$ cat src/rtl/unstripe_pkg.sv
// Shared types and constants for the byte un-striper.
package unstripe_pkg;

    // Lock state: hunting for commas, or distributing slots over lanes
    typedef enum logic {
        SEARCH = 1'b0,
        SYNCED = 1'b1
    } state_t;

    // Default idle/sync symbol
    localparam logic [7:0] COMMA_DEFAULT = 8'hBC;

endpackage

$ cat src/rtl/comma_sync_detect.sv
// Counts consecutive idle comma symbols while searching and flags the
// sample edge that sees the SYNC_COUNT-th one (lock_c, combinational).
module comma_sync_detect
    import unstripe_pkg::*;
#(
    parameter int unsigned      WIDTH      = 8,
    parameter logic [WIDTH-1:0] COMMA      = WIDTH'(COMMA_DEFAULT),
    parameter int unsigned      SYNC_COUNT = 4
) (
    input  logic             clk_f,
    input  logic             reset,
    input  logic [WIDTH-1:0] in_data,
    input  logic             in_valid,
    input  logic             search,
    output logic             lock_c
);

    localparam int unsigned CW = $clog2(SYNC_COUNT + 1);

    logic [CW-1:0] comma_cnt;
    logic          is_comma_c;

    // A comma is an idle slot carrying the sync symbol
    assign is_comma_c = !in_valid && (in_data == COMMA);

    // Lock when this comma completes the required run
    assign lock_c = search && is_comma_c && (comma_cnt == CW'(SYNC_COUNT - 1));

    // Saturating run counter; held at zero outside SEARCH so every new
    // search starts fresh
    always_ff @(posedge clk_f) begin
        if (!reset) begin
            comma_cnt <= '0;
        end else if (!search || !is_comma_c) begin
            comma_cnt <= '0;
        end else if (comma_cnt != CW'(SYNC_COUNT)) begin
            comma_cnt <= comma_cnt + CW'(1);
        end
    end

endmodule

$ cat src/rtl/byte_unstriper_n.sv
// Byte un-striper: locks on a run of idle commas, then deals consecutive
// byte slots round-robin over LANES lanes and presents each completed lane
// word with per-lane valid flags and a one-cycle strobe.
// Optional feature: define UNSTRIPE_LOS_EN to drop lock after LOS_LIMIT
// consecutive non-comma idle slots.
module byte_unstriper_n
    import unstripe_pkg::*;
#(
    parameter int unsigned      LANES      = 4,
    parameter int unsigned      WIDTH      = 8,
    parameter logic [WIDTH-1:0] COMMA      = WIDTH'(COMMA_DEFAULT),
    parameter int unsigned      SYNC_COUNT = 4,
    parameter int unsigned      LOS_LIMIT  = 8
) (
    input  logic                   clk_f,
    input  logic                   reset,
    input  logic [WIDTH-1:0]       in_data,
    input  logic                   in_valid,
    output logic [LANES*WIDTH-1:0] out_data,
    output logic [LANES-1:0]       out_valid,
    output logic                   out_strobe,
    output logic                   active
);

    localparam int unsigned PW = $clog2(LANES);

    state_t           state;
    state_t           state_nxt;
    logic [PW-1:0]    lane_ptr;
    logic [PW-1:0]    lane_ptr_nxt;
    logic [WIDTH-1:0] slot_data [LANES];
    logic [LANES-1:0] slot_vld;
    logic             word_done;
    logic             lock_c;
    logic             los_hit_c;
    logic             last_slot_c;
    logic             synced_c;

    assign synced_c    = (state == SYNCED);
    assign last_slot_c = (lane_ptr == PW'(LANES - 1));

    // Comma run counter and lock pulse
    comma_sync_detect #(
        .WIDTH      (WIDTH),
        .COMMA      (COMMA),
        .SYNC_COUNT (SYNC_COUNT)
    ) u_sync (
        .clk_f    (clk_f),
        .reset    (reset),
        .in_data  (in_data),
        .in_valid (in_valid),
        .search   (!synced_c),
        .lock_c   (lock_c)
    );

`ifdef UNSTRIPE_LOS_EN
    localparam int unsigned LW = $clog2(LOS_LIMIT + 1);

    logic [LW-1:0] los_cnt;
    logic          bad_idle_c;

    assign bad_idle_c = !in_valid && (in_data != COMMA);
    assign los_hit_c  = synced_c && bad_idle_c && (los_cnt == LW'(LOS_LIMIT - 1));

    // Run length of consecutive bad idle slots while locked
    always_ff @(posedge clk_f) begin
        if (!reset) begin
            los_cnt <= '0;
        end else if (!synced_c || !bad_idle_c || los_hit_c) begin
            los_cnt <= '0;
        end else begin
            los_cnt <= los_cnt + LW'(1);
        end
    end
`else
    // Lock is only ever left through reset
    assign los_hit_c = (LOS_LIMIT == 0) ? 1'b0 : 1'b0;
`endif

    // Next state and lane pointer
    always_comb begin
        state_nxt    = state;
        lane_ptr_nxt = lane_ptr;
        case (state)
            SEARCH: begin
                if (lock_c) begin
                    state_nxt    = SYNCED;
                    lane_ptr_nxt = '0;
                end
            end
            SYNCED: begin
                if (los_hit_c) begin
                    state_nxt    = SEARCH;
                    lane_ptr_nxt = '0;
                end else if (last_slot_c) begin
                    lane_ptr_nxt = '0;
                end else begin
                    lane_ptr_nxt = lane_ptr + PW'(1);
                end
            end
            default: begin
                state_nxt    = SEARCH;
                lane_ptr_nxt = '0;
            end
        endcase
    end

    // State, lane pointer, lock flag and word-complete marker
    always_ff @(posedge clk_f) begin
        if (!reset) begin
            state     <= SEARCH;
            lane_ptr  <= '0;
            active    <= 1'b0;
            word_done <= 1'b0;
        end else begin
            state     <= state_nxt;
            lane_ptr  <= lane_ptr_nxt;
            active    <= (state_nxt == SYNCED);
            word_done <= synced_c && last_slot_c && !los_hit_c;
        end
    end

    // Slot capture into the lane buffer while locked
    always_ff @(posedge clk_f) begin
        if (!reset) begin
            for (int k = 0; k < int'(LANES); k++) begin
                slot_data[k] <= '0;
            end
            slot_vld <= '0;
        end else if (synced_c) begin
            slot_data[lane_ptr] <= in_valid ? in_data : '0;
            slot_vld[lane_ptr]  <= in_valid;
        end
    end

    // Output word register, loaded one edge after the last slot is captured
    always_ff @(posedge clk_f) begin
        if (!reset) begin
            out_data   <= '0;
            out_valid  <= '0;
            out_strobe <= 1'b0;
        end else begin
            out_strobe <= word_done;
            if (word_done) begin
                for (int k = 0; k < int'(LANES); k++) begin
                    out_data[k*WIDTH +: WIDTH] <= slot_data[k];
                end
                out_valid <= slot_vld;
            end
        end
    end

endmodule

$ cat config.mk
export PLATFORM = asap7
export DESIGN_NAME = byte_unstriper_n
export DESIGN_NICKNAME = d
export VERILOG_FILES = /design/src/rtl/unstripe_pkg.sv /design/src/rtl/comma_sync_detect.sv /design/src/rtl/byte_unstriper_n.sv
export SDC_FILE = /design/constraint.sdc
export NUM_CORES = 1
export LEC_CHECK = 0
export ABC_AREA = 0
export BUFFER_PORTS_ARGS = -buffer_cell BUFx2_ASAP7_75t_R
export CAP_MARGIN = 10
export CORE_ASPECT_RATIO = 0.8
export CORE_UTILIZATION = 35
export CORNER = BC
export CTS_BUF_LIST = BUFx4_ASAP7_75t_R BUFx8_ASAP7_75t_R BUFx16f_ASAP7_75t_R
export DETAILED_ROUTE_END_ITERATION = 8
export PLACE_DENSITY = 0.6
export RECOVER_POWER = 25
export SYNTH_ARGS = -nofsm -noshare
export SYNTH_HDL_FRONTEND = slang
export SYNTH_SLANG_ARGS = --single-unit
$ cat constraint.sdc
# times in ps, capacitances in fF
create_clock -name clk_f -period 191 [get_ports clk_f]
set_clock_uncertainty 15 [all_clocks]
set_input_delay 19.1 -clock clk_f [delete_from_list [all_inputs] [get_ports clk_f]]
set_output_delay 19.1 -clock clk_f [all_outputs]
set_load 5 [all_outputs]
==> Yosys cells after proc, flatten, opt, wreduce, memory -nomap -nowiden <==
Memories as Yosys holds them, arrays and structs flattened. A register that Yosys moved wholly into a read port is not among the register bits.
Index checks and enable logic that the tools add are counted.
{ "word_totals": {"mem_count": 1, "ff_bits": 16, "out_inout_bits": 38, "mem_bits_rw": 32, "in_bits": 11} }
{ "memory_table": {"columns": ["name", "depth", "word_bits", "read_ports", "rd_ports_with_merged_regs", "wr", "line", "source"], "rows": [
  ["slot_data", 4, 8, 4, 4, 4, "byte_unstriper_n.sv:31", "logic [WIDTH-1:0] slot_data [LANES];"]
]} }
{ "classes": {"n_bitwise": 2, "n_mux": 16, "reduce_logical": 15, "eq_ne": 5, "addsub": 2, "order_cmp": 2} }
{ "op_table": {"columns": ["op", "n"], "rows": [
  ["2-to-1 mux 8 bit", 2],
  ["== test 8 bit (second input constant)", 1],
  ["OR reduction 8 bit", 1],
  ["zero test 1 bit", 7],
  ["2-to-1 mux 1 bit", 7],
  ["2-to-1 mux 2 bit", 3],
  ["logical AND 1 bit", 5],
  ["bitwise mux 4 bit", 1],
  ["case mux 2 bit (2 select lines)", 1],
  ["adder 3 x 1 -> 3 bit (second input constant)", 1],
  ["== test 3 x 2 -> 1 bit (second input constant)", 1],
  ["< comparator 2 x 3 -> 1 bit (second input constant)", 1],
  ["inequality test 3 bit (second input constant)", 1],
  ["adder 2 x 1 -> 2 bit (second input constant)", 1],
  ["demux 1 bit (select 2 bit)", 1],
  ["== test 2 bit (second input constant)", 1],
  [">= comparator 2 x 1 -> 1 bit (second input constant)", 1],
  ["inequality test 2 bit (second input constant)", 1],
  ["NOT 1 bit", 2],
  ["case mux 1 bit (2 select lines)", 1],
  ["OR reduction 2 bit", 1],
  ["logical OR 1 bit", 1]
]} }

==> Depth between registers and ports, before layout <==
Gate-level depths: netlist (run 1).
{ "depth": {"depth_word": 6, "depth_mapped": 5, "ltp_nobuf": 4} }

==> Modules after synthesis <==
Synthesis (run 1) repeated with hierarchy kept, for this count alone.
{ "hier_totals": {"hier_cells": 341, "hier_area_um2": 45.242} }
{ "by_module_without_submodules": {"columns": ["mod", "area_per_inst_um2", "instances", "cells_per_inst"], "rows": [
  ["byte_unstriper_n", 42.792, 1, 322],
  ["comma_sync_detect", 2.449, 1, 19]
]} }

==> Worst setup path before layout (run 1) <==
Ideal clock, no wire load.
{ "synth_timing": {"path_kind": "register to register", "startpoint": "register lane_ptr[0]", "endpoint": "register slot_vld[2]", "stages_incl_launch_ff": 6, "setup_time_ps": 15.2, "setup_slack_ps": 31.4, "arrival_time_ps": 129.4, "cell_sequence": "DFFHQNx1 > INVx1 > OR3x1 > BUFx3 > NAND2x1 > OA211x2"} }
{ "synth_between": {"elab_chain_len": 5} }
{ "synth_rtl": {"columns": ["item", "line", "source"], "rows": [
  ["from (decl)", "byte_unstriper_n.sv:29", "logic [PW-1:0] lane_ptr;"],
  ["from (signal assigned)", "byte_unstriper_n.sv:117", "lane_ptr <= lane_ptr_nxt;"],
  ["< comparator 2 x 3 -> 1 bit (not written as such) or >= comparator 2 x 1 -> 1 bit (tied branches)", "byte_unstriper_n.sv:132", "slot_vld[lane_ptr] <= in_valid;"],
  ["logical AND 1 bit (not written as such)", "byte_unstriper_n.sv:132", null],
  ["2-to-1 mux 1 bit (not written as such)", "byte_unstriper_n.sv:132", null],
  ["demux 1 bit (select 2 bit) (*)", "byte_unstriper_n.sv:132", null],
  ["bitwise mux 4 bit (*)", "byte_unstriper_n.sv:132", null],
  ["to (signal, indexed assignment)", "byte_unstriper_n.sv:132", null],
  ["to (decl)", "byte_unstriper_n.sv:32", "logic [LANES-1:0] slot_vld;"]
]} }
Mark *: on every way between the ends. The rest lies on a longest branch, timed or not.
A chain may end at the register's enable or synchronous reset.

==> results of run 1 <==
## cell usage in the layout (no fill, tap or decap)
master    Yosys  layout
INVx3         1       1
BUFx6f        2       2
DFFHQNx2      0       1
NAND2x1      41      41
AND3x4        1       1
AND5x1        1       1
OA21x2        1       1
NAND2x2       1       1
NAND3x1       1       1
INVx2         0       2
BUFx8         0       2
XOR2x2        1       1
AO21x1       27      27
BUFx3         3       1
INVx1        77      77
OA211x2      42      42
BUFx16f       0       1
BUFx2        16      63
AND2x2       13      13
NOR2x1        5       5
DFFHQNx1     80      79
BUFx4         0      10
AND3x1       37      37
OR3x1         2       2
AND4x1        1       1
OR3x2         1       1
AOI21x1       1       1
AO21x2        7       7
## worst register-to-register path, stage by stage (launching register included)
cell	delay [ps]
DFFHQNx1	55
INVx1	17
OR3x1	46
NAND2x1	15
OA211x2	21
## cell families (layout without fill, tap and decap cells)
group	count (synthesis)	after routing	synth area share (%)
AOI/OAI and AO/OA	78	78	17.7
xor gates and xnor gates	1	1	0.347
buffers and inverters	99	159	11.2
DFF	80	80	50.4
and+or+nand+nor	104	104	20.3
## metal layers
layer | wire length (um) | vias to the layer above | track usage, %
M1 | - | 1268 | -
M3 | 363 | 133 | 10.3
M4 | 64 | 30 | 2.73
M2 | 395 | 1598 | 13.6
M6 | 0 | 0 | 0
M7 | 0 | - | 0
M5 | 25 | 0 | 1.74
## per-stage QoR
step | area (um2) | hold slack (ps) | worst slack (ps) | util, % | instances
floorplan | 46.2 | 15.2 | 31.4 | - | 362
CTS | 53.6 | 0.235 | 10.3 | 41.9 | 496
global route | 53.5 | 0.232 | 6.34 | 41.8 | 496
finish | 53.5 | 1.31 | 11.2 | 41.8 | 496
detailed placement | 50.8 | 34.8 | 14.2 | 39.7 | 468
global placement | 50.8 | 34.8 | 15.6 | 39.7 | 468
## sequential cells by signal, indices dropped and copies added, names as in the netlist
| name | flops |
|---|---|
| word_done | 1 |
| out_data | 32 |
| out_valid | 4 |
| out_strobe | 1 |
| lane_ptr | 2 |
| state | 1 |
| slot_data | 32 |
| slot_vld | 4 |
| u_sync.comma_cnt | 3 |
## power by group
part | total, mW | switching [mW] | internal [mW]
Combinational | 0.0270 | 0.0157 | 0.0113
Sequential | 0.628 | 0.00000848 | 0.628
Clock | 0.432 | 0.211 | 0.222
## how the worst max path moves through the flow
stage	to	slack, ps	cells past startpoint
3_5_place_dp	slot_vld[2]$_SDFFE_PN0P_	14	4
5_1_grt	active	6	2
3_3_place_gp	slot_vld[2]$_SDFFE_PN0P_	16	4
2_1_floorplan	slot_vld[2]$_SDFFE_PN0P_	31	5
4_1_cts	active	10	2
6_report	active	11	2
## synth_stat cells
cell type  count  area [um2]
INVx1         77        3.37
BUFx3          3       0.262
AOI21x1        1       0.117
OR3x1          2       0.175
AO21x1        27        2.36
AND3x4         1       0.204
NAND3x1        1       0.160
AND3x1        37        3.24
OR3x2          1       0.102
AO21x2         7       0.714
XOR2x2         1       0.160
OA21x2         1       0.102
AND4x1         1       0.102
OA211x2       42        4.90
INVx3          1      0.0729
NAND2x2        1       0.146
AND5x1         1       0.117
BUFx6f         2       0.292
AND2x2        13        1.14
NOR2x1         5       0.437
NAND2x1       41        3.59
BUFx2         16        1.17
DFFHQNx1      80        23.3
## layout make-up
| cell class | instances | area [um2] |
|---|---|---|
| clock buffers | 13 | 1.69 |
| clock inverters | 2 | 0.117 |
| fillers | 643 | 74.4 |
| inverters | 78 | 3.44 |
| multi-input cells | 183 | 17.8 |
| flip-flops and latches | 80 | 23.3 |
| well taps | 74 | 2.16 |
| repair buffers | 66 | 4.97 |
==> reports/metrics.yaml, run 1 <==
outcome:
  status: "finished clean"
yosys:
  synth_area_um2: 46.2
  synth_seq_area_share_pct: 50.4
  yosysWarnings: 1
  synth.net_count: 373
  ys_ff_latch: 80
  syn_area_per_cell_um2: 0.128
  synth_cell_types: 23
  netlist_instances: 362
critical_path:
  r2r_setup_slack_ps: 15
  start_kind: "flop"
  path_delay_family: "flip-flops"
  crit_chain: "INVx3 > BUFx2"
  critPathKind: "flop to output pin"
  critPathLaunch: "state$_SDFF_PN0_"
  slowest_delay_ps: 59
  cp_max_fo: 8
  crit_path_end_kind: "output pin"
  r2r-start: "lane_ptr[0]$_SDFFE_PN0P_"
  cpMaxStageDelayCell: "DFFHQNx1"
  cp.arrival_ps: 146
  r2r_end: "slot_vld[2]$_SDFFE_PN0P_"
  path_buf_inv: 2
  r2r_cells: 4
  worst-endpoint-required_ps: 157
power:
  leakage_nw: 35.5
  ir_drop_mv: 5.60
  report.power.total_mw: 1.09
  p_per_area_nw_per_um2: 20300
cts:
  path_clk_slew_ps: 18
  tritoncts: "built"
  cts_buffers: 9
  clock-root-buffer: "BUFx4"
  post_cts_resize_count: 0
  holdBufCountCts: 13
  htreeDepth: 3
  cts_num_sinks: 80
  cts_buffer_depth: 2
  postCtsSetupBuffers: 0
  clock_latency_ps: 47
global_routing:
  grt_max_degree: 42
  grt_pass1_vias: 2776
  grt_pass1_wl_um: 1340
  grt-ovfl-total: 0
  grt_usage_pct: 5.76
cells_and_area:
  final_nets: 429
  num_antenna_cells: 0
  layout-drive-gt1-share_pct: 35.5
  area_growth_pct: 15.6
detailed_routing:
  drt-initial-drc-count: 97
  wl_um: 848
  vias: 3029
  vias_per_cell: 6.11
  ant_nets: 0
  avgRoutedWirePerCell_um: 1.71
  drcViolationCount: 0
  drtPass1Iterations: 3
sta:
  final-hold-violation-count: 0
  fin_crit_ps: 180
  tightest_slew_ps: 122
  slew_headroom_pct: 61.9
  max_freq_mhz: 5560
  setup_tns_ps: 0
  finalSetupViolCount: 0
  finalCritPeriodShare_pct: 94.2
  finalMaxSlewViolations: 0
  rsz0062_at_grt: "false"
hold_path:
  whs_endpoint: "slot_data[1][3]$_SDFFCE_PN0P_"
  hold_class: "input port to flop"
  min_from: "in_data[3]"
  holdPathStages: 4
floorplan:
  fp.dieW_um: 14.9
  dieArea_um2: 182
  std_cell_rows: 37
  initial_utilization_pct: 36.2
  core_um2: 128
  io_pins: 49
  fp.dieH_um: 12.3
placement:
  place_congestion: 0.536
  hpwl_um: 593
  numPortBuffers: 48
job:
  drv_cap: 0
Power figures use the tool's default switching activity.
==> run 2: changes to the inputs <==
Settings changed: CTS_BUF_LIST BUFx4_ASAP7_75t_R BUFx8_ASAP7_75t_R BUFx16f_ASAP7_75t_R to not set.
==> reports/metrics.yaml, run 2 (synthesis results as in run 1) <==
outcome:
  status: "finished clean"
cts:
  cts_buffer_depth: 2
  cts_num_sinks: 80
  tritoncts: "built"
  clock_latency_ps: 48
  postCtsSetupBuffers: 0
  clock-root-buffer: "BUFx4"
  htreeDepth: 3
  path_clk_slew_ps: 18
  cts_buffers: 9
global_routing:
  grt_pass1_wl_um: 1340
  grt_pass1_vias: 2786
  grt-ovfl-total: 0
  grt_max_degree: 42
  grt_usage_pct: 5.79
cells_and_area:
  layout-drive-gt1-share_pct: 35.7
  final_nets: 430
  final_cell_mix: "DFFHQNx1 (79), INVx1 (77), BUFx2 (65)"
  num_antenna_cells: 0
  reg_top3: "out_data (32), slot_data (32)"
  mostFrequentLayoutCell: "DFFHQNx1"
  area_growth_pct: 16.5
  final_core_util_pct: 42.1
power:
  p_per_area_nw_per_um2: 21400
  leakage_nw: 35.9
  ir_drop_mv: 5.88
sta:
  finalWorstSetupSlack_ps: 10.7
  max_freq_mhz: 5550
  finalMaxSlewViolations: 0
  tightest_slew_ps: 125
  finalSetupViolCount: 0
  fin_crit_ps: 180
  slew_headroom_pct: 60.9
  finalCritPeriodShare_pct: 94.4
  setup_tns_ps: 0
  final-hold-violation-count: 0
  rsz0062_at_grt: "false"
critical_path:
  start_kind: "flop"
  r2r_setup_slack_ps: 13
  critPathKind: "flop to output pin"
  cp_max_fo: 8
  critPathLaunch: "state$_SDFF_PN0_"
  worst-endpoint-required_ps: 157
  crit_path_end_kind: "output pin"
  r2r_end: "out_data[19]$_SDFFE_PN0P_"
  r2r_cells: 3
  r2r-start: "word_done$_SDFF_PN0_"
  cp.arrival_ps: 146
detailed_routing:
  vias_per_cell: 6.09
  drcViolationCount: 0
  drtPass1Iterations: 4
  vias: 3028
  ant_nets: 0
  drt-initial-drc-count: 104
  wl_um: 851
  avgRoutedWirePerCell_um: 1.71
hold_path:
  min_from: "in_data[4]"
  holdPathStages: 4
  whs_endpoint: "slot_data[1][4]$_SDFFCE_PN0P_"
  hold_class: "input port to flop"
placement:
  hpwl_um: 593
  preCtsSetupSlack_ps: 14.2
  numPortBuffers: 48
  place_congestion: 0.536
job:
  drv_cap: 0
floorplan:
  initial_utilization_pct: 36.2
  fp.dieH_um: 12.3
  std_cell_rows: 37
  fp.dieW_um: 14.9
  core_um2: 128
  io_pins: 49
  dieArea_um2: 182
run 2: cell types whose count changed in the layout (fill, tap and decap cells not counted):
cell | previous run | this run
BUFx12 | 0 | 2
BUFx2 | 63 | 65
BUFx4f | 0 | 2
BUFx8 | 2 | 0
INVx2 | 2 | 0
BUFx16f | 1 | 0
BUFx24 | 0 | 1
BUFx4 | 10 | 9
run 2: repair_timing:
action / 4_1_cts / 5_1_grt
endpoints found under the hold margin: 38 / 1
hold buffers: 13 / 1
gates resized for setup: 0 / 0
run 2: report_power, final:
| part | leakage, nW | internal (mW) | total (mW) | switching [mW] |
|---|---|---|---|---|
| clock | 1.82 | 0.284 | 0.497 | 0.213 |
| combinational | 20.9 | 0.0116 | 0.0274 | 0.0158 |
| sequential | 13.3 | 0.628 | 0.628 | 0.00000848 |
run 2: layout make-up:
type | instances | area (um2)
Fill cell | 639 | 74.0
Sequential cell | 80 | 23.3
Multi-Input combinational cell | 183 | 17.8
Timing Repair Buffer | 67 | 5.04
Inverter | 78 | 3.44
Tap cell | 74 | 2.16
Clock buffer | 15 | 2.13
run 2: layer usage:
metal,wire (um),part of all wire (%),GRT usage (%)
M7,0,0,0
M6,0,0,0
M5,25,2.9,1.74
M4,66,7.8,2.86
M3,364,43,10.2
M2,395,46,13.7
run 2: worst max-delay path, cell delays in order, from the launching register on:
cell and delay (ps):
DFFHQNx1 59, INVx3 17, BUFx2 23
run 2: worst max path at each step:
stage / slack (ps) / depth (start not counted) / end
final: 11 / 2 / active
after global routing: 6 / 2 / active
after CTS: 10 / 2 / active
after detailed placement: 14 / 4 / slot_vld[2]$_SDFFE_PN0P_
after global placement: 16 / 4 / slot_vld[2]$_SDFFE_PN0P_
after floorplan: 31 / 5 / slot_vld[2]$_SDFFE_PN0P_
run 2: metrics by stage:
stage          hold WS (ps)  instance area (um2)  instances  total power, mW
2_1_floorplan          15.2                 46.2        362            0.667
3_3_place_gp           34.8                 50.8        468            0.674
3_5_place_dp           34.8                 50.8        468            0.674
4_1_cts               0.196                 53.9        496             1.16
5_1_grt               0.160                 53.9        497             1.17
6_report               1.43                 53.9        497             1.15
==> run 3: changes to the inputs <==
Settings changed: SKIP_CTS_REPAIR_TIMING set to 1, SYNTH_HIERARCHICAL set to 1, SYNTH_MINIMUM_KEEP_SIZE set to 0.
==> reports/metrics.yaml, run 3 <==
cts:
  cts_buffer_depth: 2
  cts_num_sinks: 80
  htreeDepth: 3
  cts_buffers: 9
  path_clk_slew_ps: 17
  clock_latency_ps: 47
  tritoncts: "built"
  clock-root-buffer: "BUFx4"
yosys:
  synth.net_count: 352
  async_flop_share_pct: 0
  synth_area_um2: 45.2
  ys_ff_latch: 80
  netlist_instances: 341
  yosysWarnings: 33
  synth_top_area_share_pct: 51.6
  synth_flop_cell: "DFFHQNx1"
  synth_area_leaders: "DFFHQNx1 (52%), OA211x2 (10%), INVx1 (7.7%)"
  synth_cell_types: 26
  syn_area_per_cell_um2: 0.133
  yosysTopAreaCell: "DFFHQNx1"
  netlist_top_cells_count: "DFFHQNx1 (80), INVx1 (80), OA211x2 (39)"
  synth_seq_area_share_pct: 51.6
hold_path:
  min_from: "in_data[4]"
  hold_class: "input port to flop"
detailed_routing:
  vias_per_cell: 6.39
  avgRoutedWirePerCell_um: 1.77
  top_layer: "M5"
  vias: 3158
  wl_m2_um: 369
  m3WireLength_um: 404
  drcViolationCount: 0
  drt-initial-drc-count: 132
  wl_um: 874
  drtPass1Iterations: 4
  m4WireLength_um: 69
  ant_nets: 0
floorplan:
  std_cell_rows: 37
  initial_utilization_pct: 35.8
  dieArea_um2: 179
  fp.dieH_um: 12.2
  core_um2: 126
  fp.dieW_um: 14.7
  io_pins: 49
cells_and_area:
  final_area_um2: 54.3
  n_fill_cell: 649
  mostFrequentLayoutCell: "INVx1"
  final_cell_mix: "INVx1 (80), BUFx2 (79), DFFHQNx1 (79)"
  fin_cells: 494
  area_growth_pct: 19.9
  seq_area_um2: 23.3
  final_nets: 428
  layout-drive-gt1-share_pct: 36.7
  multi_input_area_um2: 16.6
  num_antenna_cells: 0
  reg_top3: "out_data (32), slot_data (32)"
sta:
  slew_headroom_pct: 65.8
  tightest_slew_ps: 109
  finalSetupViolCount: 0
  max_freq_mhz: 5690
  finalCritPeriodShare_pct: 92.0
  fin_crit_ps: 176
  setup_tns_ps: 0
  finalMaxSlewViolations: 0
  final-hold-violation-count: 0
  rsz0062_at_grt: "false"
  hold_slack_ps: 1.03
placement:
  hpwl_um: 609
  place_congestion: 0.524
  numPortBuffers: 48
  place_area_um2: 50.2
  dp_cells: 453
power:
  leakage_nw: 34.5
  ir_drop_mv: 4.99
  p_per_area_nw_per_um2: 21700
critical_path:
  critPathLaunch: "lane_ptr[1]$_SDFFE_PN0P_"
  cp_max_fo: 9
  worst-endpoint-required_ps: 215
  crit_path_end_kind: "flop"
  start_kind: "flop"
  crit_chain: "BUFx3 > AND4x1 > AO32x1 > BUFx2"
  cp.arrival_ps: 200
  cpMaxStageDelayCell: "DFFHQNx1"
  critPathKind: "flop to flop"
  slowest_delay_ps: 55
  path_delay_family: "flip-flops"
  path_buf_inv: 2
  r2r-start: "lane_ptr[1]$_SDFFE_PN0P_"
global_routing:
  grt_pass1_vias: 2760
  grt-ovfl-total: 0
  grt_usage_pct: 5.90
  grt_max_degree: 35
  grt_pass1_wl_um: 1350
job:
  drv_cap: 0
outcome:
  status: "finished clean"
run 3: changes by cell type after synthesis, moves of 3 or more:
cell / before / now
AO32x1: 0 / 24
NAND2x1: 41 / 36
AND3x1: 37 / 14
AND2x2: 13 / 2
AND4x2: 0 / 3
AND4x1: 1 / 12
AO21x1: 27 / 8
INVx1: 77 / 80
AO21x2: 7 / 0
OA211x2: 42 / 39
run 3: kinds of logic after synthesis:
kind of cell / after synthesis / share of synthesized area [%]
DFF: 80 / 51.6
AOI/OAI and AO/OA: 78 / 20.0
and+or+nand+nor: 79 / 16.0
xor gates and xnor gates: 2 / 0.709
buffers and inverters: 102 / 11.7
run 3: metrics by stage:
step	util [%]	total power, mW	worst slack, ps
3_3_place_gp	39.8	0.679	22.0
5_1_grt	43.0	1.20	11.1
6_report	43.0	1.18	15.2
4_1_cts	41.5	1.17	19.1
3_5_place_dp	39.8	0.680	21.5
2_1_floorplan	-	0.667	30.9
run 3: final timing paths:
check                                        to  slack [ps]  depth (start not counted)
hold reg to reg   slot_data[1][5]$_SDFFCE_PN0P_          28                          2
hold / removal        slot_data[3][4]$_DFFE_PP_           1                          4
setup reg to reg  slot_data[0][0]$_SDFFCE_PN0P_          15                          4
setup / recovery  slot_data[0][0]$_SDFFCE_PN0P_          15                          4
run 3: layout make-up:
type | count | area share [%]
Clock buffer | 14 | 4.00
Inverter | 81 | 6.56
Multi-Input combinational cell | 159 | 30.6
Sequential cell | 80 | 43.0
Tap cell | 74 | 3.98
Timing Repair Buffer | 86 | 11.8
run 3: worst register-to-register path, stage by stage, from the launching register on:
cell and delay [ps]:
DFFHQNx1 55, BUFx3 22, AND4x1 41, AO32x1 23
BUFx2 14
run 3: power by group:
group	switching (mW)	internal (mW)	total (mW)	leakage (nW)
Sequential	0.0000102	0.628	0.628	13.3
Combinational	0.0220	0.0166	0.0386	19.3
Clock	0.211	0.300	0.511	1.91
Total	0.233	0.945	1.18	34.5
run 3: routing by layer:
layer,track usage (%),vias to the layer above
M4,2.48,38
M6,0,0
M7,0,-
M1,-,1294
M5,2.09,0
M2,14.0,1666
M3,10.6,160
